This run uses the ASAP7 PDK with modified .lib files. The gates' delay, capacitance and power values were changed, so the results differ from those of the original ASAP7. The other PDK files (.lef, .gds, wire RC) are unchanged.

===== src/rtl/dout_uart_tx_pkg.sv =====
// -----------------------------------------------------------------------------
// dout_uart_pkg
// Shared types and default constants for the debug-byte UART transmitter.
//   tx_state_t            : transmit FSM state encoding
//   DEFAULT_CLKS_PER_BIT  : default clock cycles per UART bit period
//   DEFAULT_FIFO_DEPTH    : default number of queued bytes
// -----------------------------------------------------------------------------
package dout_uart_pkg;

    typedef enum logic [1:0] {
        IDLE  = 2'd0,
        START = 2'd1,
        DATA  = 2'd2,
        STOP  = 2'd3
    } tx_state_t;

    localparam int DEFAULT_CLKS_PER_BIT = 16;
    localparam int DEFAULT_FIFO_DEPTH   = 4;

endpackage


===== src/rtl/dout_uart_tx_if.sv =====
// -----------------------------------------------------------------------------
// dout_uart_tx_if
// Bundles the processor debug byte and the UART-side outputs.
//   data_i     : processor debug byte (processor -> transmitter)
//   tx_o       : UART serial line, idles high
//   busy_o     : frame in flight or bytes queued
//   overflow_o : sticky, a byte was dropped on a full queue
// master = processor/board side, slave = transmitter.
// -----------------------------------------------------------------------------
interface dout_uart_tx_if;
    logic [7:0] data_i;
    logic       tx_o;
    logic       busy_o;
    logic       overflow_o;

    modport master (output data_i, input tx_o, input busy_o, input overflow_o);
    modport slave  (input data_i, output tx_o, output busy_o, output overflow_o);
endinterface


===== src/rtl/dout_uart_tx_byte_fifo.sv =====
// -----------------------------------------------------------------------------
// byte_fifo
// Synchronous byte FIFO with combinational read data (head of queue).
//   clk_i/rst_i : clock, asynchronous active-high reset
//   push/din    : write request and data; accepted when not full, or when a
//                 pop happens on the same edge
//   pop/dout    : read request; dout always shows the oldest entry
//   full/empty  : occupancy flags
//   count       : entries held, 0..DEPTH
// -----------------------------------------------------------------------------
module byte_fifo #(
    parameter int DEPTH = 4
) (
    input  logic                   clk_i,
    input  logic                   rst_i,
    input  logic                   push,
    input  logic                   pop,
    input  logic [7:0]             din,
    output logic [7:0]             dout,
    output logic                   full,
    output logic                   empty,
    output logic [$clog2(DEPTH):0] count
);
    localparam int AW = $clog2(DEPTH);
    localparam int CW = AW + 1;
    localparam logic [CW-1:0] FULL_COUNT = CW'(DEPTH);
    localparam logic [CW-1:0] CNT_ONE    = CW'(1);
    localparam logic [AW-1:0] PTR_ONE    = AW'(1);

    logic [7:0]    r_mem [DEPTH];
    logic [AW-1:0] r_wr_ptr;
    logic [AW-1:0] r_rd_ptr;
    logic [CW-1:0] r_count;
    logic          w_do_push;
    logic          w_do_pop;

    // A pop frees a slot in the same edge, so a full FIFO can still take a push.
    assign w_do_pop  = pop && (r_count != {CW{1'b0}});
    assign w_do_push = push && ((r_count != FULL_COUNT) || w_do_pop);

    assign dout  = r_mem[r_rd_ptr];
    assign full  = (r_count == FULL_COUNT);
    assign empty = (r_count == {CW{1'b0}});
    assign count = r_count;

    // Storage write; contents need no reset because count gates every read.
    always_ff @(posedge clk_i) begin
        if (w_do_push) begin
            r_mem[r_wr_ptr] <= din;
        end
    end

    // Pointers wrap naturally at the power-of-two depth; count tracks occupancy.
    always_ff @(posedge clk_i or posedge rst_i) begin
        if (rst_i) begin
            r_wr_ptr <= {AW{1'b0}};
            r_rd_ptr <= {AW{1'b0}};
            r_count  <= {CW{1'b0}};
        end else begin
            if (w_do_push) begin
                r_wr_ptr <= r_wr_ptr + PTR_ONE;
            end
            if (w_do_pop) begin
                r_rd_ptr <= r_rd_ptr + PTR_ONE;
            end
            case ({w_do_push, w_do_pop})
                2'b10:   r_count <= r_count + CNT_ONE;
                2'b01:   r_count <= r_count - CNT_ONE;
                default: r_count <= r_count;
            endcase
        end
    end

endmodule


===== src/rtl/dout_uart_tx.sv =====
// -----------------------------------------------------------------------------
// dout_uart_tx
// Watches the processor debug byte and sends every new value out as an 8N1
// UART frame. Changes are queued in a small FIFO; values arriving on a full
// queue are dropped and flagged. At board level data_i is wired to the
// processor data_out_o and tx_o to the UART pin.
//   clk_i      : sole clock
//   rst_i      : asynchronous active-high reset (aborts any frame)
//   bus.data_i : debug byte, sampled every cycle
//   bus.tx_o   : serial line, idles high
//   bus.busy_o : frame in flight or FIFO non-empty
//   bus.overflow_o : sticky drop flag
// -----------------------------------------------------------------------------
module dout_uart_tx
    import dout_uart_pkg::*;
#(
    parameter int CLKS_PER_BIT = DEFAULT_CLKS_PER_BIT,
    parameter int FIFO_DEPTH   = DEFAULT_FIFO_DEPTH
) (
    input  logic           clk_i,
    input  logic           rst_i,
    dout_uart_tx_if.slave  bus
);
    localparam int BW = $clog2(CLKS_PER_BIT);
    localparam int CW = $clog2(FIFO_DEPTH) + 1;
    localparam logic [BW-1:0] BAUD_LOAD = BW'(CLKS_PER_BIT - 1);
    localparam logic [BW-1:0] BAUD_ONE  = BW'(1);
    localparam logic [BW-1:0] BAUD_ZERO = BW'(0);

    tx_state_t     r_state;
    tx_state_t     w_state_nxt;
    logic [BW-1:0] r_baud;
    logic [BW-1:0] w_baud_nxt;
    logic [2:0]    r_bit_idx;
    logic [2:0]    w_bit_idx_nxt;
    logic [7:0]    r_shift;
    logic [7:0]    w_shift_nxt;
    logic          r_tx;
    logic          w_tx_nxt;
    logic [7:0]    r_prev_q;
    logic          r_overflow;

    logic          w_push;
    logic          w_pop;
    logic [7:0]    w_fifo_dout;
    logic          w_full;
    logic          w_empty;
    logic [CW-1:0] w_count;

    assign w_push = (bus.data_i != r_prev_q);

    byte_fifo #(
        .DEPTH (FIFO_DEPTH)
    ) u_fifo (
        .clk_i (clk_i),
        .rst_i (rst_i),
        .push  (w_push),
        .pop   (w_pop),
        .din   (bus.data_i),
        .dout  (w_fifo_dout),
        .full  (w_full),
        .empty (w_empty),
        .count (w_count)
    );

    // Change detector and sticky drop flag; prev_q follows data_i even when the byte is dropped.
    always_ff @(posedge clk_i or posedge rst_i) begin
        if (rst_i) begin
            r_prev_q   <= 8'h00;
            r_overflow <= 1'b0;
        end else begin
            if (w_push) begin
                r_prev_q <= bus.data_i;
            end
            if (w_push && w_full && !w_pop) begin
                r_overflow <= 1'b1;
            end
        end
    end

    // Transmit FSM state and datapath registers.
    always_ff @(posedge clk_i or posedge rst_i) begin
        if (rst_i) begin
            r_state   <= IDLE;
            r_baud    <= BAUD_ZERO;
            r_bit_idx <= 3'd0;
            r_shift   <= 8'h00;
            r_tx      <= 1'b1;
        end else begin
            r_state   <= w_state_nxt;
            r_baud    <= w_baud_nxt;
            r_bit_idx <= w_bit_idx_nxt;
            r_shift   <= w_shift_nxt;
            r_tx      <= w_tx_nxt;
        end
    end

    // Next-state logic; the shift register moves right so bit 0 is always the next data bit.
    always_comb begin
        w_state_nxt   = r_state;
        w_baud_nxt    = r_baud;
        w_bit_idx_nxt = r_bit_idx;
        w_shift_nxt   = r_shift;
        w_tx_nxt      = r_tx;
        w_pop         = 1'b0;
        case (r_state)
            IDLE: begin
                w_tx_nxt = 1'b1;
                if (!w_empty) begin
                    w_pop         = 1'b1;
                    w_shift_nxt   = w_fifo_dout;
                    w_baud_nxt    = BAUD_LOAD;
                    w_bit_idx_nxt = 3'd0;
                    w_tx_nxt      = 1'b0;
                    w_state_nxt   = START;
                end else begin
                    w_state_nxt = IDLE;
                end
            end
            START: begin
                if (r_baud == BAUD_ZERO) begin
                    w_state_nxt   = DATA;
                    w_baud_nxt    = BAUD_LOAD;
                    w_bit_idx_nxt = 3'd0;
                    w_tx_nxt      = r_shift[0];
                    w_shift_nxt   = {1'b0, r_shift[7:1]};
                end else begin
                    w_baud_nxt = r_baud - BAUD_ONE;
                end
            end
            DATA: begin
                if (r_baud == BAUD_ZERO) begin
                    w_baud_nxt = BAUD_LOAD;
                    if (r_bit_idx == 3'd7) begin
                        w_state_nxt = STOP;
                        w_tx_nxt    = 1'b1;
                    end else begin
                        w_bit_idx_nxt = r_bit_idx + 3'd1;
                        w_tx_nxt      = r_shift[0];
                        w_shift_nxt   = {1'b0, r_shift[7:1]};
                    end
                end else begin
                    w_baud_nxt = r_baud - BAUD_ONE;
                end
            end
            STOP: begin
                w_tx_nxt = 1'b1;
                if (r_baud == BAUD_ZERO) begin
                    w_state_nxt = IDLE;
                end else begin
                    w_baud_nxt = r_baud - BAUD_ONE;
                end
            end
            default: begin
                w_state_nxt = IDLE;
                w_tx_nxt    = 1'b1;
            end
        endcase
    end

    assign bus.tx_o       = r_tx;
    assign bus.busy_o     = (r_state != IDLE) || (w_count != {CW{1'b0}});
    assign bus.overflow_o = r_overflow;

endmodule


===== src/flat_wrapper.sv =====
// flat-port wrapper written by rule: the top's interface ports become plain ports
module dout_uart_tx_flat import dout_uart_pkg::*;
#(
    parameter int CLKS_PER_BIT = DEFAULT_CLKS_PER_BIT,
    parameter int FIFO_DEPTH   = DEFAULT_FIFO_DEPTH
)
  (clk_i, rst_i, bus_data_i, bus_tx_o, bus_busy_o, bus_overflow_o);
  dout_uart_tx_if bus_i ();
  input  logic clk_i;
  input  logic rst_i;
  input wire logic [$bits(bus_i.data_i)-1:0] bus_data_i;
  output wire logic [$bits(bus_i.tx_o)-1:0] bus_tx_o;
  output wire logic [$bits(bus_i.busy_o)-1:0] bus_busy_o;
  output wire logic [$bits(bus_i.overflow_o)-1:0] bus_overflow_o;
  assign bus_i.data_i = bus_data_i;
  assign bus_tx_o = bus_i.tx_o;
  assign bus_busy_o = bus_i.busy_o;
  assign bus_overflow_o = bus_i.overflow_o;
  dout_uart_tx #(.CLKS_PER_BIT(CLKS_PER_BIT), .FIFO_DEPTH(FIFO_DEPTH)) u_core (.clk_i(clk_i), .rst_i(rst_i), .bus(bus_i));
endmodule

===== config.mk =====
export PLATFORM = asap7
export DESIGN_NAME = dout_uart_tx_flat
export DESIGN_NICKNAME = d
export VERILOG_FILES = /design/src/rtl/dout_uart_tx_pkg.sv /design/src/rtl/dout_uart_tx_if.sv /design/src/rtl/dout_uart_tx_byte_fifo.sv /design/src/rtl/dout_uart_tx.sv /design/src/flat_wrapper.sv
export SDC_FILE = /design/constraint.sdc
export NUM_CORES = 1
export LEC_CHECK = 0
export ABC_CLOCK_PERIOD_IN_PS = 587
export BUFFER_PORTS_ARGS = -buffer_cell BUFx2_ASAP7_75t_R
export CORE_ASPECT_RATIO = 1.5
export CORE_MARGIN = 1
export CORE_UTILIZATION = 56
export CORNER = TC
export DETAILED_ROUTE_END_ITERATION = 10
export PLACE_DENSITY_LB_ADDON = 0.25
export SLEW_MARGIN = 0
export SYNTH_ARGS = -nofsm -noshare
export SYNTH_HDL_FRONTEND = slang
export SYNTH_HIERARCHICAL = 1
export SYNTH_MINIMUM_KEEP_SIZE = 0
export SYNTH_SLANG_ARGS = --single-unit
export TC_NLDM_LIB_FILES = /design/modified/asap7sc7p5t_AO_RVT_TT_nldm_211120.lib /design/modified/asap7sc7p5t_INVBUF_RVT_TT_nldm_220122.lib /design/modified/asap7sc7p5t_OA_RVT_TT_nldm_211120.lib /design/modified/asap7sc7p5t_SIMPLE_RVT_TT_nldm_211120.lib /design/modified/asap7sc7p5t_SEQ_RVT_TT_nldm_220123.lib
export TNS_END_PERCENT = 20

===== constraint.sdc =====
# times in ps, capacitances in fF
create_clock -name clk_i -period 587 [get_ports clk_i]
set_input_delay 0 -clock clk_i [delete_from_list [all_inputs] [get_ports clk_i]]
set_output_delay 0 -clock clk_i [all_outputs]
set_load 2 [all_outputs]

===== asap7_excerpts/config.mk =====
# Some lines of asap7/config.mk
# The design's config.mk overrides what is set with ?=.
export DONT_USE_CELLS          = *x1p*_ASAP7* *xp*_ASAP7*
export DONT_USE_CELLS          += SDF* ICG*
export MIN_ROUTING_LAYER       ?= M2
export MIN_CLK_ROUTING_LAYER   ?= M4
export MAX_ROUTING_LAYER       ?= M7

===== asap7_excerpts/tech.lef =====
# Some lines of asap7/lef/asap7_tech_1x_201209.lef
LAYER M1
  TYPE ROUTING ;
  DIRECTION VERTICAL ;
  PITCH 0.036 ;
  WIDTH 0.018 ;
END M1
LAYER M2
  TYPE ROUTING ;
  DIRECTION HORIZONTAL ;
  WIDTH 0.018 ;
  PITCH 0.045 0.036 ;
END M2
LAYER M3
  TYPE ROUTING ;
  DIRECTION VERTICAL ;
  PITCH 0.036 ;
  WIDTH 0.018 ;
END M3
LAYER M4
  TYPE ROUTING ;
  DIRECTION HORIZONTAL ;
  PITCH 0.048 ;
  WIDTH 0.024 ;
END M4
LAYER M5
  TYPE ROUTING ;
  DIRECTION VERTICAL ;
  PITCH 0.048 ;
  WIDTH 0.024 ;
END M5
LAYER M6
  TYPE ROUTING ;
  DIRECTION HORIZONTAL ;
  PITCH 0.064 ;
  WIDTH 0.032 ;
END M6
LAYER M7
  TYPE ROUTING ;
  DIRECTION VERTICAL ;
  PITCH 0.064 ;
  WIDTH 0.032 ;
  TYPE ROUTING ;
  DIRECTION VERTICAL ;
END M7
# Some lines of asap7/lef/asap7sc7p5t_28_R_1x_220121a.lef
SITE asap7sc7p5t
  CLASS CORE ;
  SIZE 0.054 BY 0.270 ;
END asap7sc7p5t

===== asap7_excerpts/setRC.tcl =====
# Some lines of asap7/setRC.tcl
# Resistance in kohm and capacitance in fF, per um of wire. Final timing uses extracted values instead.
set_layer_rc -layer M2 -resistance 4.62311E-02 -capacitance 1.84542E-01
set_layer_rc -layer M3 -resistance 3.63251E-02 -capacitance 1.53955E-01
set_layer_rc -layer M4 -resistance 2.03083E-02 -capacitance 1.89434E-01
set_layer_rc -layer M5 -resistance 1.93005E-02 -capacitance 1.71593E-01
set_layer_rc -layer M6 -resistance 1.18619E-02 -capacitance 1.76146E-01
set_layer_rc -layer M7 -resistance 1.25311E-02 -capacitance 1.47030E-01
set_wire_rc -signal -resistance 3.23151E-02 -capacitance 1.73323E-01
set_wire_rc -clock -resistance 5.13971E-02 -capacitance 1.44549E-01

===== asap7_excerpts/modified/cells.lib =====
/* modified .lib (not the original values) */
/* An excerpt, not the whole library; the values are the modified ones that the flow read. Cells:
   for some kinds of gate, the type with the most total area after synthesis (run 1). Some cells of
   the worst setup path after synthesis (run 1) are included. Some of that path's arcs have their
   delay table, with only the index points near the path's slews and loads. Further tables are
   examples, with their first few index points only. Units and nominal conditions, the same in each
   file, are given once. Other cells, attributes and tables are omitted. */
/* /design/modified/asap7sc7p5t_AO_RVT_TT_nldm_211120.lib (modified) */
library (asap7sc7p5t_AO_RVT_TT_nldm_211120) {
  delay_model : table_lookup;
  capacitive_load_unit (1,ff);
  leakage_power_unit : "1pW";
  time_unit : "1ps";
  voltage_unit : "1V";
  nom_voltage : 0.7;
  lu_table_template (delay_template_7x7_x1) {
    variable_1 : input_net_transition;
    variable_2 : total_output_net_capacitance;
  }
  cell (AO21x1_ASAP7_75t_R) {
    area : 0.08748;
    leakage_power () {
      value : 50.9599;
    }
    pin (Y) {
      direction : output;
      function : "(A1 * A2) + (B)";
      max_capacitance : 46.08;
    }
    pin (A1) {
      direction : input;
      capacitance : 0.806236;
      rise_capacitance : 0.806236;
      fall_capacitance : 0.793845;
    }
    pin (A2) {
      direction : input;
      capacitance : 0.826529;
      rise_capacitance : 0.826529;
      fall_capacitance : 0.825934;
    }
    pin (B) {
      direction : input;
      capacitance : 0.827569;
      rise_capacitance : 0.818539;
      fall_capacitance : 0.827569;
    }
  }
  cell (AO21x2_ASAP7_75t_R) {
    area : 0.10206;
    pin (Y) {
      direction : output;
      function : "(A1 * A2) + (B)";
      max_capacitance : 92.16;
      timing () {
        related_pin : "A2";
        timing_sense : positive_unate;
        timing_type : combinational;
        cell_rise (delay_template_7x7_x1) {
          index_1 ("40, 80, 160");
          index_2 ("1.44, 2.88");
          values ( \
            "49.8787, 56", \
            "61.5023, 67.7335", \
            "77.0302, 83.637" \
          );
        }
      }
    }
    pin (A1) {
      direction : input;
      capacitance : 0.806692;
      rise_capacitance : 0.806692;
      fall_capacitance : 0.795711;
    }
    pin (A2) {
      direction : input;
      capacitance : 0.82911;
      rise_capacitance : 0.82911;
      fall_capacitance : 0.828527;
    }
    pin (B) {
      direction : input;
      capacitance : 0.830047;
      rise_capacitance : 0.819549;
      fall_capacitance : 0.830047;
    }
  }
}
/* /design/modified/asap7sc7p5t_INVBUF_RVT_TT_nldm_220122.lib (modified) */
library (asap7sc7p5t_INVBUF_RVT_TT_nldm_211120) {
  lu_table_template (delay_template_7x7_x1) {
    variable_1 : input_net_transition;
    variable_2 : total_output_net_capacitance;
  }
  cell (BUFx2_ASAP7_75t_R) {
    area : 0.0729;
    leakage_power () {
      value : 91.4054;
    }
    pin (Y) {
      direction : output;
      function : "A";
      max_capacitance : 92.16;
      timing () {
        related_pin : "A";
        timing_sense : positive_unate;
        timing_type : combinational;
        cell_rise (delay_template_7x7_x1) {
          index_1 ("10, 20, 40, 80");
          index_2 ("5.76, 11.52, 23.04");
          values ( \
            "36.0437, 50.6583, 79.6521", \
            "40.0496, 54.6607, 83.7145", \
            "47.1461, 61.8197, 90.7989", \
            "56.6611, 71.4135, 100.461" \
          );
        }
      }
    }
    pin (A) {
      direction : input;
      capacitance : 0.780047;
      rise_capacitance : 0.780047;
      fall_capacitance : 0.779976;
    }
  }
  cell (INVx1_ASAP7_75t_R) {
    area : 0.04374;
    leakage_power () {
      value : 19.9519;
    }
    pin (Y) {
      direction : output;
      function : "!A";
      max_capacitance : 46.08;
      timing () {
        related_pin : "A";
        timing_sense : negative_unate;
        timing_type : combinational;
        cell_rise (delay_template_7x7_x1) {
          index_1 ("5, 10, 20");
          index_2 ("0.72, 1.44");
          values ( \
            "10.8442, 15.4508", \
            "13.658, 18.237", \
            "18.2013, 23.9717" \
          );
        }
      }
    }
    pin (A) {
      direction : input;
      capacitance : 0.781109;
      rise_capacitance : 0.781109;
      fall_capacitance : 0.780755;
    }
  }
}
/* /design/modified/asap7sc7p5t_OA_RVT_TT_nldm_211120.lib (modified) */
library (asap7sc7p5t_OA_RVT_TT_nldm_211120) {
  lu_table_template (delay_template_7x7_x1) {
    variable_1 : input_net_transition;
    variable_2 : total_output_net_capacitance;
  }
  power_lut_template (power_template_7x7_x1) {
    variable_1 : input_transition_time;
    variable_2 : total_output_net_capacitance;
  }
  cell (OA21x2_ASAP7_75t_R) {
    area : 0.10206;
    leakage_power () {
      value : 83.5763;
    }
    pin (Y) {
      direction : output;
      function : "(A1 * B) + (A2 * B)";
      max_capacitance : 92.16;
      timing () {
        related_pin : "A1";
        timing_sense : positive_unate;
        timing_type : combinational;
        cell_rise (delay_template_7x7_x1) {
          index_1 ("5, 10");
          index_2 ("1.44, 2.88, 5.76");
          values ( \
            "22.928, 26.9368, 33.8947", \
            "24.5812, 28.5873, 35.5366" \
          );
        }
      }
      internal_power () {
        related_pin : "B";
        when : "(!A1 * A2)";
        rise_power (power_template_7x7_x1) {
          index_1 ("5, 10, 20");
          index_2 ("1.44, 2.88, 5.76");
          values ( \
            "0.14932, 0.156536, 0.163857", \
            "0.146137, 0.153135, 0.160643", \
            "0.142539, 0.145779, 0.153933" \
          );
        }
      }
    }
    pin (A1) {
      direction : input;
      capacitance : 0.765464;
      rise_capacitance : 0.75506;
      fall_capacitance : 0.765464;
    }
    pin (A2) {
      direction : input;
      capacitance : 0.80715;
      rise_capacitance : 0.805815;
      fall_capacitance : 0.80715;
    }
    pin (B) {
      direction : input;
      capacitance : 0.790263;
      rise_capacitance : 0.790263;
      fall_capacitance : 0.779853;
    }
  }
}
/* /design/modified/asap7sc7p5t_SIMPLE_RVT_TT_nldm_211120.lib (modified) */
library (asap7sc7p5t_SIMPLE_RVT_TT_nldm_211120) {
  lu_table_template (delay_template_7x7_x1) {
    variable_1 : input_net_transition;
    variable_2 : total_output_net_capacitance;
  }
  power_lut_template (power_template_7x7_x1) {
    variable_1 : input_transition_time;
    variable_2 : total_output_net_capacitance;
  }
  cell (AND3x1_ASAP7_75t_R) {
    area : 0.08748;
    leakage_power () {
      value : 38.2888;
    }
    pin (Y) {
      direction : output;
      function : "(A * B * C)";
      max_capacitance : 46.08;
      timing () {
        related_pin : "A";
        timing_sense : positive_unate;
        timing_type : combinational;
        cell_rise (delay_template_7x7_x1) {
          index_1 ("80, 160, 320");
          index_2 ("0.72, 1.44, 2.88");
          values ( \
            "69.8002, 76.9408, 89.2032", \
            "87.1003, 94.4966, 106.914", \
            "110.781, 118.916, 131.983" \
          );
        }
      }
    }
    pin (A) {
      direction : input;
      capacitance : 0.654628;
      rise_capacitance : 0.653903;
      fall_capacitance : 0.654628;
    }
    pin (B) {
      direction : input;
      capacitance : 0.613847;
      rise_capacitance : 0.613847;
      fall_capacitance : 0.600622;
    }
    pin (C) {
      direction : input;
      capacitance : 0.613042;
      rise_capacitance : 0.613042;
      fall_capacitance : 0.598597;
    }
  }
  cell (NAND2x1_ASAP7_75t_R) {
    area : 0.08748;
    leakage_power () {
      value : 52.9166;
    }
    pin (Y) {
      direction : output;
      function : "(!A) + (!B)";
      max_capacitance : 46.08;
      internal_power () {
        related_pin : "B";
        rise_power (power_template_7x7_x1) {
          index_1 ("5, 10");
          index_2 ("0.72, 1.44");
          values ( \
            "0.151238, 0.157254", \
            "0.145288, 0.150002" \
          );
        }
      }
    }
    pin (A) {
      direction : input;
      capacitance : 1.14861;
      rise_capacitance : 1.14861;
      fall_capacitance : 1.10661;
    }
    pin (B) {
      direction : input;
      capacitance : 1.14878;
      rise_capacitance : 1.14706;
      fall_capacitance : 1.14878;
    }
  }
  cell (NAND2x2_ASAP7_75t_R) {
    area : 0.1458;
    pin (Y) {
      direction : output;
      function : "(!A) + (!B)";
      max_capacitance : 92.16;
      timing () {
        related_pin : "B";
        timing_sense : negative_unate;
        timing_type : combinational;
        cell_rise (delay_template_7x7_x1) {
          index_1 ("160, 320");
          index_2 ("5.76, 11.52");
          values ( \
            "57.9142, 79.7474", \
            "80.4668, 110.247" \
          );
        }
      }
    }
    pin (A) {
      direction : input;
      capacitance : 2.22958;
      rise_capacitance : 2.22958;
      fall_capacitance : 2.14315;
    }
    pin (B) {
      direction : input;
      capacitance : 2.36584;
      rise_capacitance : 2.36424;
      fall_capacitance : 2.36584;
    }
  }
  cell (NOR2x1_ASAP7_75t_R) {
    area : 0.08748;
    leakage_power () {
      value : 36.9283;
    }
    pin (Y) {
      direction : output;
      function : "(!A * !B)";
      max_capacitance : 46.08;
    }
    pin (A) {
      direction : input;
      capacitance : 1.42193;
      rise_capacitance : 1.36852;
      fall_capacitance : 1.42193;
    }
    pin (B) {
      direction : input;
      capacitance : 1.4444;
      rise_capacitance : 1.4444;
      fall_capacitance : 1.44089;
    }
  }
  cell (NOR2x2_ASAP7_75t_R) {
    area : 0.1458;
    pin (Y) {
      direction : output;
      function : "(!A * !B)";
      max_capacitance : 92.16;
      timing () {
        related_pin : "B";
        timing_sense : negative_unate;
        timing_type : combinational;
        cell_rise (delay_template_7x7_x1) {
          index_1 ("80, 160");
          index_2 ("1.44, 2.88, 5.76");
          values ( \
            "26.547, 35.0214, 48.4028", \
            "33.6952, 45.0377, 62.8309" \
          );
        }
      }
    }
    pin (A) {
      direction : input;
      capacitance : 2.74172;
      rise_capacitance : 2.64495;
      fall_capacitance : 2.74172;
    }
    pin (B) {
      direction : input;
      capacitance : 2.91218;
      rise_capacitance : 2.91218;
      fall_capacitance : 2.9018;
    }
  }
  cell (OR3x1_ASAP7_75t_R) {
    area : 0.08748;
    leakage_power () {
      value : 35.5631;
    }
    pin (Y) {
      direction : output;
      function : "(A) + (B) + (C)";
      max_capacitance : 46.08;
      timing () {
        related_pin : "A";
        timing_sense : positive_unate;
        timing_type : combinational;
        cell_rise (delay_template_7x7_x1) {
          index_1 ("5, 10");
          index_2 ("0.72, 1.44");
          values ( \
            "20.8884, 25.693", \
            "23.5192, 28.3148" \
          );
        }
      }
    }
    pin (A) {
      direction : input;
      capacitance : 0.644745;
      rise_capacitance : 0.644745;
      fall_capacitance : 0.642459;
    }
    pin (B) {
      direction : input;
      capacitance : 0.602838;
      rise_capacitance : 0.5905;
      fall_capacitance : 0.602838;
    }
    pin (C) {
      direction : input;
      capacitance : 0.603149;
      rise_capacitance : 0.589661;
      fall_capacitance : 0.603149;
    }
  }
  cell (TIEHIx1_ASAP7_75t_R) {
    area : 0.04374;
    leakage_power () {
      value : 0.447185;
    }
    pin (H) {
      direction : output;
      function : "1";
    }
  }
  cell (XNOR2x2_ASAP7_75t_R) {
    area : 0.16038;
    leakage_power () {
      value : 125.365;
    }
    pin (Y) {
      direction : output;
      function : "(A * B) + (!A * !B)";
      max_capacitance : 92.16;
      timing () {
        related_pin : "A";
        timing_sense : positive_unate;
        timing_type : combinational;
        when : "B";
        cell_rise (delay_template_7x7_x1) {
          index_1 ("5, 10");
          index_2 ("1.44, 2.88");
          values ( \
            "39.1022, 45.7012", \
            "41.1639, 47.7621" \
          );
        }
      }
    }
    pin (A) {
      direction : input;
      capacitance : 1.13801;
      rise_capacitance : 1.13302;
      fall_capacitance : 1.13801;
    }
    pin (B) {
      direction : input;
      capacitance : 1.10021;
      rise_capacitance : 1.10021;
      fall_capacitance : 0.977851;
    }
  }
}
/* /design/modified/asap7sc7p5t_SEQ_RVT_TT_nldm_220123.lib (modified) */
library (asap7sc7p5t_SEQ_RVT_TT_nldm_220123) {
  lu_table_template (delay_template_7x7) {
    variable_1 : input_net_transition;
    variable_2 : total_output_net_capacitance;
  }
  power_lut_template (passive_power_template_7x1) {
    variable_1 : input_transition_time;
  }
  cell (DFFASRHQNx1_ASAP7_75t_R) {
    area : 0.37908;
    leakage_power () {
      value : 103.88;
    }
    pin (QN) {
      direction : output;
      function : "IQN";
      max_capacitance : 46.08;
      timing () {
        related_pin : "CLK";
        timing_sense : non_unate;
        timing_type : rising_edge;
        cell_rise (delay_template_7x7) {
          index_1 ("5, 10, 20");
          index_2 ("5.76, 11.52");
          values ( \
            "123.41, 161.284", \
            "126.108, 163.983", \
            "131.347, 169.254" \
          );
        }
      }
    }
    pin (CLK) {
      direction : input;
      capacitance : 0.453641;
      rise_capacitance : 0.453641;
      fall_capacitance : 0.451874;
      internal_power () {
        when : "(!D * !RESETN * !SETN * !QN)";
        rise_power (passive_power_template_7x1) {
          index_1 ("5, 10, 20");
          values ( \
            "0.248323, 0.24562, 0.241082" \
          );
        }
      }
    }
    pin (D) {
      direction : input;
      capacitance : 0.550445;
      rise_capacitance : 0.550445;
      fall_capacitance : 0.54758;
    }
    pin (RESETN) {
      direction : input;
      capacitance : 0.724994;
      rise_capacitance : 0.724994;
      fall_capacitance : 0.722578;
    }
    pin (SETN) {
      direction : input;
      capacitance : 1.05786;
      rise_capacitance : 1.0557;
      fall_capacitance : 1.05786;
    }
    ff (IQN,IQNN) {
      clear : "!SETN";
      clocked_on : "CLK";
      next_state : "!D";
      preset : "!RESETN";
    }
  }
}

# results with the modified .lib
# After elaboration in Yosys (flattened, before gate mapping)
# Memory sizes are Yosys's and may differ from the RTL's.
# Index checks and enable logic that the tools add are counted.
dict set report word_totals {
  register_bits 34
  latch_bits 0
  ram_bits 32
  romBits 0
  input_bits 10
  mem_count 1
}
# memory depth word_bits rd rd_ports_with_merged_regs wr line_no
set mem_list {}
lappend mem_list {u_core.u_fifo.r_mem 4 8 1 0 1 dout_uart_tx_byte_fifo.sv:30} ;# logic [7:0] r_mem [DEPTH];
dict set report op_classes {
  addsub 6
  multipliers 0
  div 0
  n_lt_le_gt_ge 0
  eq_ne 16
  n_shift 0
  mux 30
  bitwise_logic 0
  reduce_logical 19
}
# operator n
set ops {}
lappend ops {{$mux W8} 4}
lappend ops {{$pmux W8 S3} 1}
lappend ops {{$mux W3} 4}
lappend ops {{$mux W4} 3}
lappend ops {{$pmux W4 S3} 1}
lappend ops {{$mux W1} 9}
lappend ops {{$pmux W3 S3} 1}
lappend ops {{$mux W2} 4}
lappend ops {{$ne A2 B1 Y1 const B} 4}
lappend ops {{$ne A8 B8 Y1} 1}
lappend ops {{$pmux W2 S4} 1}
lappend ops {{$add A3 B1 Y3 const B} 2}
lappend ops {{$eq A2 B2 Y1 const B} 3}
lappend ops {{$eq A3 B3 Y1 const B} 2}
lappend ops {{$ne A2 B2 Y1 const B} 3}
lappend ops {{$pmux W3 S2} 1}
lappend ops {{$reduce_bool A3 Y1} 2}
lappend ops {{$reduce_and A5 Y1} 1}
lappend ops {{$add A2 B1 Y2 const B} 2}
lappend ops {{$eq A2 B1 Y1 const B} 2}
lappend ops {{$logic_and A1 B1 Y1} 4}
lappend ops {{$logic_not A4 Y1} 1}
lappend ops {{$pmux W1 S4} 1}
lappend ops {{$reduce_and A2 Y1} 2}
lappend ops {{other kinds (10)} 12}

# Logic depth before layout (Yosys ltp)
# Gate-level depths: netlist (run 1).
dict set report depth {
  depth_word 8
  depth_mapped 9
}

# Hierarchy
# The synthesis (run 1) kept the hierarchy.
# module n_inst cells_each area_each_um2 seq_area_each_um2
set by_module_without_submodules {}
lappend by_module_without_submodules {byte_fifo 1 210 27.819 11.985}
lappend by_module_without_submodules {dout_uart_tx 1 136 21.287 10.235}

# Worst setup path before layout (run 1)
# Ideal clock, no wire load.
dict set report synth_path {
  kind {reg-to-reg}
  startpoint {register u_core.u_fifo.r_count[2], in the netlist u_core/u_fifo/count[2]}
  endpoint {memory u_core.u_fifo.r_mem[1][0]}
  arrival_ps 616.3
  required_time_ps 554.0
  path_slack_ps -62.3
  stages_incl_launch_ff 8
  n_path_buf 1
  synth_period_minus_slack_ps 649.3
  path_cell_list {DFFASRHQNx1 -> AND3x1 -> BUFx2 -> NOR2x1 -> NOR2x2 -> AOI211x1 -> NAND2x2 -> AO21x2}
}
dict set report synth_via {
  elab_chain_len 8
  elab_cells_between_ends 10
  classes_between {1 x eq/ne; 4 x mux; 5 x reduce/logical}
}
# item line_no
set synth_lines {}
lappend synth_lines {{from (decl)} dout_uart_tx_byte_fifo.sv:33} ;# logic [CW-1:0] r_count;
lappend synth_lines {{from (signal assigned)} dout_uart_tx_byte_fifo.sv:58} ;# r_count <= {CW{1'b0}};
lappend synth_lines {{from (signal assigned)} dout_uart_tx_byte_fifo.sv:67} ;# 2'b10: r_count <= r_count + CNT_ONE;
lappend synth_lines {{from (signal assigned)} dout_uart_tx_byte_fifo.sv:68} ;# 2'b01: r_count <= r_count - CNT_ONE;
lappend synth_lines {{$logic_not A3 Y1} dout_uart_tx_byte_fifo.sv:43} ;# assign empty = (r_count == {CW{1'b0}});
lappend synth_lines {{named net u_core.w_empty} dout_uart_tx.sv:47} ;# logic w_empty;
lappend synth_lines {{$mux W1} dout_uart_tx.sv:109} ;# if (!w_empty) begin
lappend synth_lines {{$mux W1} dout_uart_tx.sv:106} ;# case (r_state)
lappend synth_lines {{named net u_core.w_pop} dout_uart_tx.sv:44} ;# logic w_pop;
lappend synth_lines {{$logic_and A1 B1 Y1} dout_uart_tx_byte_fifo.sv:38} ;# assign w_do_pop = pop && (r_count != {CW{1'b0}});
lappend synth_lines {{$logic_or A1 B1 Y1} dout_uart_tx_byte_fifo.sv:39} ;# assign w_do_push = push && ((r_count != FULL_COUNT) || w_do_pop);
lappend synth_lines {{$logic_and A1 B1 Y1} dout_uart_tx_byte_fifo.sv:39}
lappend synth_lines {{$mux W1} dout_uart_tx_byte_fifo.sv:48} ;# if (w_do_push) begin
lappend synth_lines {{$mux W1 (implied by the code)} dout_uart_tx_byte_fifo.sv:49} ;# r_mem[r_wr_ptr] <= din;
lappend synth_lines {{to (decl)} dout_uart_tx_byte_fifo.sv:30}
# The timed path passes the listed nets, and every way through them passes these cells.

# Worst setup path after layout (run 1)
dict set report layout_path {
  startpoint {register u_core.r_prev_q[5]}
  endpoint {memory u_core.u_fifo.r_mem[2][4]}
}
dict set report layout_via {
  elab_chain_len 4
}
# item line_no
set layout_lines {}
lappend layout_lines {{from (decl)} dout_uart_tx.sv:40} ;# logic [7:0] r_prev_q;
lappend layout_lines {{from (signal assigned)} dout_uart_tx.sv:73} ;# r_prev_q <= bus.data_i;
lappend layout_lines {{$ne A8 B8 Y1} dout_uart_tx.sv:50} ;# assign w_push = (bus.data_i != r_prev_q);
lappend layout_lines {{named net u_core.w_push} dout_uart_tx.sv:43} ;# logic w_push;
lappend layout_lines {{$logic_and A1 B1 Y1} dout_uart_tx_byte_fifo.sv:39}
lappend layout_lines {{$mux W1} dout_uart_tx_byte_fifo.sv:48}
lappend layout_lines {{$mux W1 (implied by the code)} dout_uart_tx_byte_fifo.sv:49}
# The timed path passes the listed nets, and every way through them passes these cells.

# The excerpt's cells in the synthesized netlist (run 1)
# cell_type n area_um2
set synth_cell_usage {}
lappend synth_cell_usage {DFFASRHQNx1 34 12.889}
lappend synth_cell_usage {OA21x2 38 3.878}
lappend synth_cell_usage {NAND2x1 43 3.762}
lappend synth_cell_usage {AO21x1 23 2.012}
lappend synth_cell_usage {BUFx2 20 1.458}
lappend synth_cell_usage {INVx1 33 1.443}
lappend synth_cell_usage {XNOR2x2 9 1.443}
lappend synth_cell_usage {AND3x1 15 1.312}
lappend synth_cell_usage {AO21x2 10 1.021}
lappend synth_cell_usage {NOR2x1 11 0.962}
lappend synth_cell_usage {OR3x1 6 0.525}
lappend synth_cell_usage {NAND2x2 2 0.292}
lappend synth_cell_usage {NOR2x2 1 0.146}
lappend synth_cell_usage {TIEHIx1 2 0.087}
lappend synth_cell_usage {{types not in the excerpt (23)} 99 17.875}
lappend synth_cell_usage {{all cells} 346 49.105}

# Slew, load and delay along the worst setup path after synthesis (run 1)
# Ideal clock, no wire load.
dict set report synth_path_start {
  kind {reg-to-reg}
  launch_clock_arrival_ps 0.0
}
# cell_type pins edge_in_out in_slew_ps fanout output_load_fF arc_delay_ps t_out_ps
set synth_arcs {}
lappend synth_arcs {DFFASRHQNx1 {CLK to QN} {rise to rise} 0.0 6 7.31 130.9 130.9}
lappend synth_arcs {AND3x1 {A to Y} {rise to rise} 118.5 1 0.78 78.7 209.7}
lappend synth_arcs {BUFx2 {A to Y} {rise to rise} 29.3 8 7.96 49.0 258.6}
lappend synth_arcs {NOR2x1 {A to Y} {rise to fall} 49.0 8 7.87 63.1 321.7}
lappend synth_arcs {NOR2x2 {B to Y} {fall to rise} 87.5 5 5.39 48.0 369.7}
lappend synth_arcs {AOI211x1 {A2 to Y} {rise to fall} 60.4 10 8.13 125.0 494.8}
lappend synth_arcs {NAND2x2 {B to Y} {fall to rise} 188.9 8 6.63 65.5 560.3}
lappend synth_arcs {AO21x2 {A2 to Y} {rise to rise} 74.5 1 0.55 56.1 616.3}
dict set report synth_capture {
  arrival_ps 616.3
  required_time_ps 554.0
  path_slack_ps -62.3
}

# results with the modified .lib
==> results of run 1 <==
==> logic make-up (layout without fill, tap and decap cells) <==
group                  Yosys count  in the layout
flip-flops                      66             66
AND/OR/NAND/NOR                100            100
AO/OA/AOI/OAI                  107            107
buffers and inverters           57            112
XOR/XNOR                        14             14
other                            2             34
==> sequential cells by signal, summed over array words and instances, names as in the netlist <==
name and cells:
u_core/r_state 2, u_core/bus.tx_o 1, u_core/r_prev_q 8, u_core/r_bit_idx 3, u_core/r_shift 8, u_core/u_fifo/r_rd_ptr 2
u_core/bus.overflow_o 1, u_core/u_fifo/r_wr_ptr 2, u_core/r_baud 4, u_core/u_fifo/r_mem 32, u_core/u_fifo/count 3
==> worst paths after layout <==
path | endpoint | cells after the start | from
setup / recovery | u_core/u_fifo/r_mem[2][4] | 7 | u_core/r_prev_q[5]
hold / removal | u_core/r_prev_q[5] | 4 | bus_data_i[5]
setup reg to reg | u_core/u_fifo/r_mem[2][4] | 7 | u_core/r_prev_q[5]
hold reg to reg | u_core/u_fifo/r_mem[3][3] | 2 | u_core/u_fifo/r_mem[3][3]
max in group asynchronous | u_core/r_prev_q[6] | 7 | rst_i
min in group asynchronous | u_core/u_fifo/r_wr_ptr[0] | 7 | rst_i
==> cell type report <==
cell class,instances,area share [%]
multi-input cells,221,40.7
flip-flops and latches,66,38.4
repair buffers,61,8.15
well taps,84,4.24
clock buffers,15,2.95
inverters,35,2.75
tie cells,34,2.57
clock inverters,1,0.151
==> critical path, stage by stage (launching register included) <==
cell         delay, ps
DFFASRHQNx1        108
XNOR2x1             53
OR4x1               63
OR5x2               94
BUFx3               47
NAND2x1             20
AO211x2            111
OA21x2              48
==> placed cells by master, fill, tap and decap left out, drive strengths merged <==
cell and n:
OAI22 1, AND3 15, OR3 6, OR2 4, AND4 4, AOI22 7
AND2 8, OAI21 4, INV 36, AO221 1, DFFASRHQN 34, TIEHI 34
XNOR2 12, AO21 33, NAND2 45, OA211 12, XOR2 2, NAND3 2
AO32 1, BUF 76, OR4 2, OA21 38, AO22 2, DFFHQN 32
OR5 2, AOI21 4, AOI211 2, NOR2 12, AO211 2
==> per-stage QoR <==
| stage | setup TNS, ps | total power [uW] | setup slack (ps) | area [um^2] |
|---|---|---|---|---|
| final | 0 | 544 | 16.5 | 57.8 |
| after detailed placement | 0 | 440 | 4.05 | 53.3 |
| after floorplan | -41.3 | 416 | -5.16 | 50.6 |
| after CTS | 0 | 541 | 2.79 | 57.6 |
| after global placement | 0 | 438 | 13.5 | 53.3 |
| after global routing | 0 | 562 | 8.91 | 57.8 |
==> what timing repair did <==
action | 4_1_cts | 5_1_grt
hold buffers | 35 | 0
endpoints found under the hold margin | 58 | 0
setup endpoints to repair | 0 | 8
setup buffers | 0 | 1
==> metal layers <==
| layer | track usage [%] | routed length, um | vias to the layer above |
|---|---|---|---|
| M1 | - | - | 1286 |
| M2 | 17.6 | 298 | 1821 |
| M3 | 21.4 | 517 | 115 |
| M4 | 1.46 | 34 | 25 |
| M5 | 3.91 | 28 | 0 |
| M6 | 0 | 0 | 0 |
| M7 | 0 | 0 | - |
==> where the power goes <==
part	switching, uW	internal [uW]	leakage (uW)
clock network	50.0	49.3	0.00145
logic	121	113	0.0152
registers	32.7	178	0.00487
==> results.py, run 1 <==
metrics = {
    "status": {
        "run_status": "finished clean",
    },
    "critical_path": {
        "worst_ep_required_time_ps": 655,
        "critPathLaunchType": "register",
        "criticalPathCategory": "register to register",
        "timing.critical_path.to_type": "register",
        "worstPathArrival_ps": 638,
        "worst-path-max-fanout": 16,
        "worst-r2r-setup-slack_ps": 16,
    },
    "timing": {
        "clock.fmax_ghz": 1.75,
        "worst_clock_skew_ps": 6.69,
        "finalMaxSlewViolations": 0,
        "timing.final.crit_period_ps": 571,
        "slew-limit-headroom_pct": 35.7,
        "setup-violations-final": 0,
        "max_slew.worst_pin.slew_ps": 206,
        "report.final.hold_viol_count": 0,
        "worst_hold_slack_across_all_endpoints_ps": 4.10,
        "timing.final.crit_share_pct": 97.2,
        "unrepaired_setup_endpoints_after_global_routing": "false",
    },
    "logic_synthesis": {
        "synth-adder-area-share_pct": 0,
        "yosysSeqAreaShare_pct": 45.2,
        "syn-mean-instance-area_um2": 0.142,
        "synth_simple_gate_area_share_pct": 19.1,
        "synthCells": 346,
        "synth_compound_area_share_pct": 24.0,
        "ys_async_sr_fraction_pct": 51.5,
        "syn_area_um2": 49.1,
        "yosys.cell_types.count": 37,
        "synth_comb_area_leader": "compound AO/OA/AOI/OAI gates",
        "synth_top_area_share_pct": 26.2,
        "synth_ff_type": "DFFASRHQNx1",
        "yosysWarnings": 34,
        "synth.most_common_cell": "NAND2x1",
        "synth_top_cells_by_area": "DFFASRHQNx1 (26%), DFFHQNx1 (19%), OA21x2 (7.9%)",
        "synth.largest_area_cell": "DFFASRHQNx1",
        "synth_top_cells_by_count": "NAND2x1 (43), OA21x2 (38), DFFASRHQNx1 (34)",
        "synth.ff_latch_count": 66,
        "synthXorXnorAreaFrac_pct": 4.66,
    },
    "die": {
        "die_y_um": 13.5,
        "initial_core_util_pct": 56.9,
        "core_um2": 86.3,
        "io-pin-count": 13,
        "fp.dieW_um": 9.65,
        "floorplan.die_area_um2": 130,
        "placementRows": 42,
    },
    "placement": {
        "gpl.final_weighted_congestion": 0.549,
        "number_of_port_buffers": 12,
        "place.detailed.hpwl_um": 600,
        "post-place-cells": 465,
    },
    "grt": {
        "grt_pass1_vias": 3174,
        "grt_pass1_wl_um": 1480,
        "grt_max_degree": 35,
        "grt.total_usage_pct": 9.23,
        "grt_remaining_overflow": 0,
    },
    "cells_and_area": {
        "multiInputGateArea_um2": 23.5,
        "share_of_final_layout_standard_cells_stronger_than_drive_strength_1_pct": 40.0,
        "nFillCells": 483,
        "regArea_um2": 22.2,
        "layout-area-overhead-vs-synth_pct": 17.7,
        "finish.utilization_pct": 66.9,
        "non_filler_cells_in_the_finished_layout": 517,
        "antenna_cells_inserted": 0,
        "design.final.nets": 438,
    },
    "cts": {
        "post_cts_resized": 0,
        "cts_buffers": 9,
        "cts_root_buf": "BUFx4",
        "cts.clk_slew.worst_paths_ps": 29,
        "worstSkewPairLatency_ps": 87,
        "cts-htree-levels": 3,
        "cts_max_path_buffers": 2,
        "clock_sinks": 66,
        "clock_tree_from_tritoncts": "built",
    },
    "routing": {
        "routed_wirelength_um": 878,
        "drt_drc_violations_left": 0,
        "vias_per_cell": 6.28,
        "antenna_left": 0,
        "first_pass_iters": 4,
        "drt_iter0_markers": 47,
        "avgRoutedWirePerCell_um": 1.70,
        "route.vias.total": 3247,
    },
    "min_path": {
        "hold_class": "primary input to register",
    },
    "power_and_ir_drop": {
        "power.leakage_uw": 0.0215,
        "power.density_cell_area_nw_per_um2": 9420,
        "vdd_ir_drop_max_v": 0.00301,
    },
    "flow_run": {
        "cap_violations": 0,
    },
}
(Power assumes the default switching activity.)
==> run 2: changes to the inputs <==
--- a/config.mk
+++ b/config.mk
@@ -16,8 +16,6 @@
 export SLEW_MARGIN = 0
 export SYNTH_ARGS = -nofsm -noshare
 export SYNTH_HDL_FRONTEND = slang
-export SYNTH_HIERARCHICAL = 1
-export SYNTH_MINIMUM_KEEP_SIZE = 0
 export SYNTH_SLANG_ARGS = --single-unit
 export TC_NLDM_LIB_FILES = /design/modified/asap7sc7p5t_AO_RVT_TT_nldm_211120.lib /design/modified/asap7sc7p5t_INVBUF_RVT_TT_nldm_220122.lib /design/modified/asap7sc7p5t_OA_RVT_TT_nldm_211120.lib /design/modified/asap7sc7p5t_SIMPLE_RVT_TT_nldm_211120.lib /design/modified/asap7sc7p5t_SEQ_RVT_TT_nldm_220123.lib
 export TNS_END_PERCENT = 20
# results with the modified .lib
==> results.py, run 2 <==
metrics = {
    "grt": {
        "grt_remaining_overflow": 0,
        "grt_pass1_wl_um": 1300,
        "grt_max_degree": 35,
        "grt.total_usage_pct": 8.10,
        "grt_pass1_vias": 2917,
    },
    "logic_synthesis": {
        "synth_top_cells_by_area": "DFFASRHQNx1 (27%), DFFHQNx1 (19%), NAND2x1 (11%)",
        "syn-mean-instance-area_um2": 0.144,
        "synth.most_common_cell": "NAND2x1",
        "synth_top_area_share_pct": 26.6,
        "synth.largest_area_cell": "DFFASRHQNx1",
        "ys_async_sr_fraction_pct": 51.5,
        "synth_ff_type": "DFFASRHQNx1",
        "synth.ff_latch_count": 66,
        "synth_top_cells_by_count": "NAND2x1 (60), OA21x2 (35), DFFASRHQNx1 (34)",
        "synthCells": 337,
        "syn_area_um2": 48.5,
        "yosysWarnings": 1,
        "yosys.cell_types.count": 36,
        "yosysSeqAreaShare_pct": 45.8,
    },
    "routing": {
        "drt_iter0_markers": 34,
        "routed_wirelength_um": 782,
        "detail_route.wirelength.m2_um": 285,
        "avgRoutedWirePerCell_um": 1.55,
        "route.m3.wl_um": 427,
        "drt_drc_violations_left": 0,
        "vias_per_cell": 6.06,
        "route.vias.total": 3049,
        "first_pass_iters": 4,
        "dr_wl_m4_um": 45,
        "antenna_left": 0,
    },
    "status": {
        "run_status": "finished clean",
    },
    "cells_and_area": {
        "antenna_cells_inserted": 0,
        "top_registers": "u_core.u_fifo.r_mem (32), u_core.r_prev_q (8), u_core.r_shift (8)",
        "layout-area-overhead-vs-synth_pct": 15.8,
        "largest_register": "u_core.u_fifo.r_mem",
        "largest_register_ffs": 32,
        "design.final.nets": 426,
        "layout_common_cells": "NAND2x1 (60), BUFx2 (52), OA21x2 (35)",
        "share_of_final_layout_standard_cells_stronger_than_drive_strength_1_pct": 40.1,
        "most_frequent_standard_cell_in_the_layout_excluding_fill_and_tap_cells": "NAND2x1",
    },
    "power_and_ir_drop": {
        "vdd_ir_drop_max_v": 0.00331,
        "power_uw": 499,
        "power.density_cell_area_nw_per_um2": 8870,
        "power.leakage_uw": 0.0199,
    },
    "critical_path": {
        "worst-path-max-fanout": 12,
        "worst_ep_required_time_ps": 643,
        "timing.critical_path.to_type": "register",
        "worstPathArrival_ps": 618,
        "critPathLaunchType": "register",
        "criticalPathCategory": "register to register",
    },
    "flow_run": {
        "cap_violations": 0,
    },
    "timing": {
        "worst_hold_slack_across_all_endpoints_ps": 13.2,
        "clock.fmax_ghz": 1.78,
        "setup-violations-final": 0,
        "unrepaired_setup_endpoints_after_global_routing": "false",
        "tns_ps": 0,
        "worst_clock_skew_ps": 6.44,
        "timing.final.crit_share_pct": 95.6,
        "slew-limit-headroom_pct": 45.9,
        "report.final.hold_viol_count": 0,
        "timing.final.crit_period_ps": 561,
        "max_slew.worst_pin.slew_ps": 173,
        "finalMaxSlewViolations": 0,
    },
    "die": {
        "die_y_um": 13.4,
        "floorplan.die_area_um2": 129,
        "core_um2": 83.7,
        "initial_core_util_pct": 58.0,
        "placementRows": 41,
        "fp.dieW_um": 9.60,
        "io-pin-count": 13,
    },
    "cts": {
        "clock_sinks": 66,
        "worstSkewPairLatency_ps": 87,
        "post_cts.repair.setup_buffers": 0,
        "cts.clk_slew.worst_paths_ps": 27,
        "cts_max_path_buffers": 2,
        "clock_tree_from_tritoncts": "built",
        "cts_buffers": 9,
        "cts-htree-levels": 3,
        "cts_root_buf": "BUFx4",
    },
    "placement": {
        "number_of_port_buffers": 12,
        "place.detailed.hpwl_um": 512,
        "gpl.final_weighted_congestion": 0.536,
    },
    "min_path": {
        "hold_class": "primary input to register",
    },
}
run 2: critical path: stages, from the launching register on:
cell	delay, ps
DFFASRHQNx1	129
AND4x1	74
OR2x2	51
AO21x1	91
NAND2x1	103
AO221x1	80
run 2: path summary, 6_finish.rpt:
kind                                      startpoint                         to  slack, ps  depth (start not counted)
max                                 u_core.r_baud[1]        u_core.r_bit_idx[1]         26                          5
min                                    bus_data_i[3]         u_core.r_prev_q[3]         13                          5
max reg2reg                         u_core.r_baud[1]        u_core.r_bit_idx[1]         26                          5
min reg2reg                u_core.u_fifo.r_mem[1][7]  u_core.u_fifo.r_mem[1][7]         93                          2
max in group asynchronous                      rst_i            u_core.bus.tx_o        470                          6
min in group asynchronous                      rst_i  u_core.u_fifo.r_wr_ptr[0]         15                          6
run 2: layer usage:
layer	vias to the layer above	GRT usage, %	share of wire [%]
M5	0	3.38	2.9
M4	18	2.26	5.8
M2	1674	16.9	36
M1	1239	-	-
M7	-	0	0
M6	0	0	0
M3	118	17.1	55
run 2: stage by stage:
step                      util [%]  area, um^2  worst slack [ps]  std cells
after floorplan                  -        50.0              89.8        370
after global placement        62.3        52.1              33.8        452
after detailed placement      62.3        52.1              31.4        452
after CTS                     67.2        56.2              26.8        503
after global routing          67.2        56.2              8.31        503
final                         67.2        56.2              25.6        503
run 2: where the power goes:
| group | switching (uW) | internal [uW] | total, uW |
|---|---|---|---|
| registers | 39.8 | 179 | 218 |
| logic | 96.5 | 97.5 | 194 |
| clock network | 45.9 | 40.3 | 86.1 |
| total | 182 | 316 | 499 |
run 2: timing repair:
| item | CTS | global route |
|---|---|---|
| endpoints found under the hold margin | 74 | 0 |
| setup endpoints to repair | 0 | 0 |
| hold buffers | 35 | 0 |
| resized for setup | 0 | 0 |
run 2: final cells by class:
| class | instances | area (um^2) |
|---|---|---|
| fill | 451 | 27.5 |
| tie | 34 | 1.49 |
| sequential | 66 | 22.2 |
| multi-input combinational | 214 | 22.8 |
| inverter | 34 | 1.52 |
| tap | 82 | 2.39 |
| clock buffer | 16 | 1.52 |
| timing repair buffer | 57 | 4.30 |
run 2: cells by family after synthesis:
group                     Yosys count  synth area share (%)
other                               1                0.0901
DFF                                66                  45.8
and+or+nand+nor                   109                  20.8
xor gates and xnor gates           16                  5.35
buffers and inverters              56                  7.18
AOI/OAI and AO/OA                  89                  20.8
==> run 3: changes to the inputs <==
--- a/config.mk
+++ b/config.mk
@@ -9,7 +9,7 @@
 export BUFFER_PORTS_ARGS = -buffer_cell BUFx2_ASAP7_75t_R
 export CORE_ASPECT_RATIO = 1.5
 export CORE_MARGIN = 1
-export CORE_UTILIZATION = 56
+export CORE_UTILIZATION = 30
 export CORNER = TC
 export DETAILED_ROUTE_END_ITERATION = 10
 export PLACE_DENSITY_LB_ADDON = 0.25
# results with the modified .lib
==> results.py, run 3 (synthesis results as in run 2) <==
metrics = {
    "cts": {
        "cts-htree-levels": 3,
        "cts_max_path_buffers": 2,
        "cts_root_buf": "BUFx4",
        "worstSkewPairLatency_ps": 88,
        "post_cts.repair.setup_buffers": 0,
        "cts_buffers": 9,
        "clock_tree_from_tritoncts": "built",
        "clock_sinks": 66,
        "cts.clk_slew.worst_paths_ps": 33,
    },
    "timing": {
        "timing.final.crit_share_pct": 95.8,
        "unrepaired_setup_endpoints_after_global_routing": "false",
        "postLayoutSetupSlackWorst_ps": 24.7,
        "timing.final.crit_period_ps": 562,
        "worst_hold_slack_across_all_endpoints_ps": 8.81,
        "report.final.hold_viol_count": 0,
        "finalMaxSlewViolations": 0,
        "worst_clock_skew_ps": 6.68,
        "clock.fmax_ghz": 1.78,
        "max_slew.worst_pin.slew_ps": 176,
        "tns_ps": 0,
        "setup-violations-final": 0,
        "slew-limit-headroom_pct": 44.9,
    },
    "critical_path": {
        "worstPathArrival_ps": 620,
        "worst-path-max-fanout": 12,
        "worst-r2r-setup-slack_ps": 25,
        "critPathLaunchType": "register",
        "crit-reg2reg-launch": "u_core.r_baud[2]",
        "worst_reg2reg_path_endpoint": "u_core.r_bit_idx[1]",
        "worst_ep_required_time_ps": 645,
        "timing.critical_path.to_type": "register",
        "criticalPathCategory": "register to register",
        "reg2reg_depth": 5,
    },
    "power_and_ir_drop": {
        "p_int_uw": 324,
        "vdd_ir_drop_max_v": 0.00192,
        "p_comb_share_pct": 37.4,
        "power.leakage_uw": 0.0210,
        "power.share.switching_pct": 37.5,
        "power_switching_uw": 194,
        "share_clk_of_total_power_pct": 20.3,
        "power.density_cell_area_nw_per_um2": 8920,
        "seq_power_share_pct": 42.3,
    },
    "routing": {
        "avgRoutedWirePerCell_um": 1.55,
        "detail_route.wirelength.m2_um": 341,
        "drt_drc_violations_left": 0,
        "first_pass_iters": 3,
        "vias_per_cell": 5.70,
        "route.m3.wl_um": 449,
        "dr_wl_m4_um": 21,
        "route.vias.total": 3087,
        "antenna_left": 0,
        "routed_wirelength_um": 838,
        "drt_iter0_markers": 86,
    },
    "min_path": {
        "hold_path_depth": 5,
        "hold_class": "primary input to register",
        "worst_min_delay_path_startpoint": "bus_data_i[6]",
        "worst_hold_path.endpoint": "u_core.r_prev_q[6]",
    },
    "cells_and_area": {
        "largest_register_ffs": 32,
        "non_filler_cells_in_the_finished_layout": 542,
        "antenna_cells_inserted": 0,
        "nFillCells": 757,
        "most_frequent_standard_cell_in_the_layout_excluding_fill_and_tap_cells": "NAND2x1",
        "share_of_final_layout_standard_cells_stronger_than_drive_strength_1_pct": 41.1,
        "largest_register": "u_core.u_fifo.r_mem",
        "finish.utilization_pct": 36.6,
        "top_registers": "u_core.u_fifo.r_mem (32), u_core.r_prev_q (8), u_core.r_shift (8)",
        "design.final.nets": 433,
        "layout_common_cells": "NAND2x1 (60), BUFx2 (49), OA21x2 (35)",
        "layout-area-overhead-vs-synth_pct": 19.6,
    },
    "flow_run": {
        "cap_violations": 0,
    },
    "grt": {
        "busiest_layer": "M3",
        "gr-usage-m2_pct": 10.3,
        "grt_remaining_overflow": 0,
        "grt_pass1_vias": 2995,
        "grt_pass1_wl_um": 1400,
        "grt_max_degree": 25,
        "use_m4_pct": 1.15,
        "m3_usage_pct": 11.2,
        "grt.total_usage_pct": 5.07,
    },
    "status": {
        "run_status": "finished clean",
    },
    "die": {
        "floorplan.die_area_um2": 218,
        "io-pin-count": 13,
        "die_y_um": 17.6,
        "core_um2": 159,
        "fp.dieW_um": 12.4,
        "initial_core_util_pct": 30.6,
        "placementRows": 57,
    },
    "placement": {
        "post-place-cells": 489,
        "dp_worst_setup_slack_ps": 29.4,
        "gpl.final_weighted_congestion": 0.528,
        "number_of_port_buffers": 12,
        "place.detailed.hpwl_um": 583,
    },
}
[run 3: worst max path at each step]
stage                          start                  end  slack, ps  cells past startpoint
global placement    u_core.r_baud[2]  u_core.r_bit_idx[1]         30                      5
floorplan           u_core.r_baud[0]  u_core.r_bit_idx[0]         90                      6
global route        u_core.r_baud[2]  u_core.r_bit_idx[1]          2                      5
finish              u_core.r_baud[2]  u_core.r_bit_idx[1]         25                      5
CTS                 u_core.r_baud[2]  u_core.r_bit_idx[1]         24                      5
detailed placement  u_core.r_baud[2]  u_core.r_bit_idx[1]         29                      5
[run 3: what timing repair did]
action                                 CTS  global route
gates resized for setup                  0             0
hold buffers                            37             0
endpoints found under the hold margin   74             0
[run 3: metal layers]
| layer | vias to the layer above | part of all wire [%] |
|---|---|---|
| M7 | - | 0 |
| M6 | 0 | 0 |
| M5 | 0 | 3.0 |
| M4 | 18 | 2.5 |
| M3 | 63 | 54 |
| M2 | 1753 | 41 |
| M1 | 1253 | - |
[run 3: power by group through the flow]
| stage | clock, uW | combinational (uW) | sequential, uW |
|---|---|---|---|
| global route | 111 | 205 | 222 |
| floorplan | 0 | 182 | 222 |
| detailed placement | 0 | 190 | 224 |
| finish | 105 | 194 | 219 |
| CTS | 107 | 195 | 219 |
| global placement | 0 | 188 | 224 |
[run 3: per-stage QoR]
step           total power, uW  cell area (um^2)
3_5_place_dp               413              53.5
6_report                   518              58.0
2_1_floorplan              404              50.0
4_1_cts                    521              58.0
3_3_place_gp               412              53.5
5_1_grt                    537              58.0
[run 3: critical path: stages, from the launching register on]
cell,delay [ps]
DFFASRHQNx1,119
AND4x1,72
OR2x2,52
AO21x1,93
NAND2x1,109
AO221x1,81
[run 3: final cells by class]
cell class | count | area [um^2] | area share (%)
clock buffers | 11 | 1.44 | 2.49
clock inverters | 5 | 0.394 | 0.678
inverters | 34 | 1.52 | 2.61
multi-input cells | 214 | 22.8 | 39.2
flip-flops and latches | 66 | 22.2 | 38.3
well taps | 114 | 3.32 | 5.73
tie cells | 34 | 1.49 | 2.56
repair buffers | 64 | 4.88 | 8.41
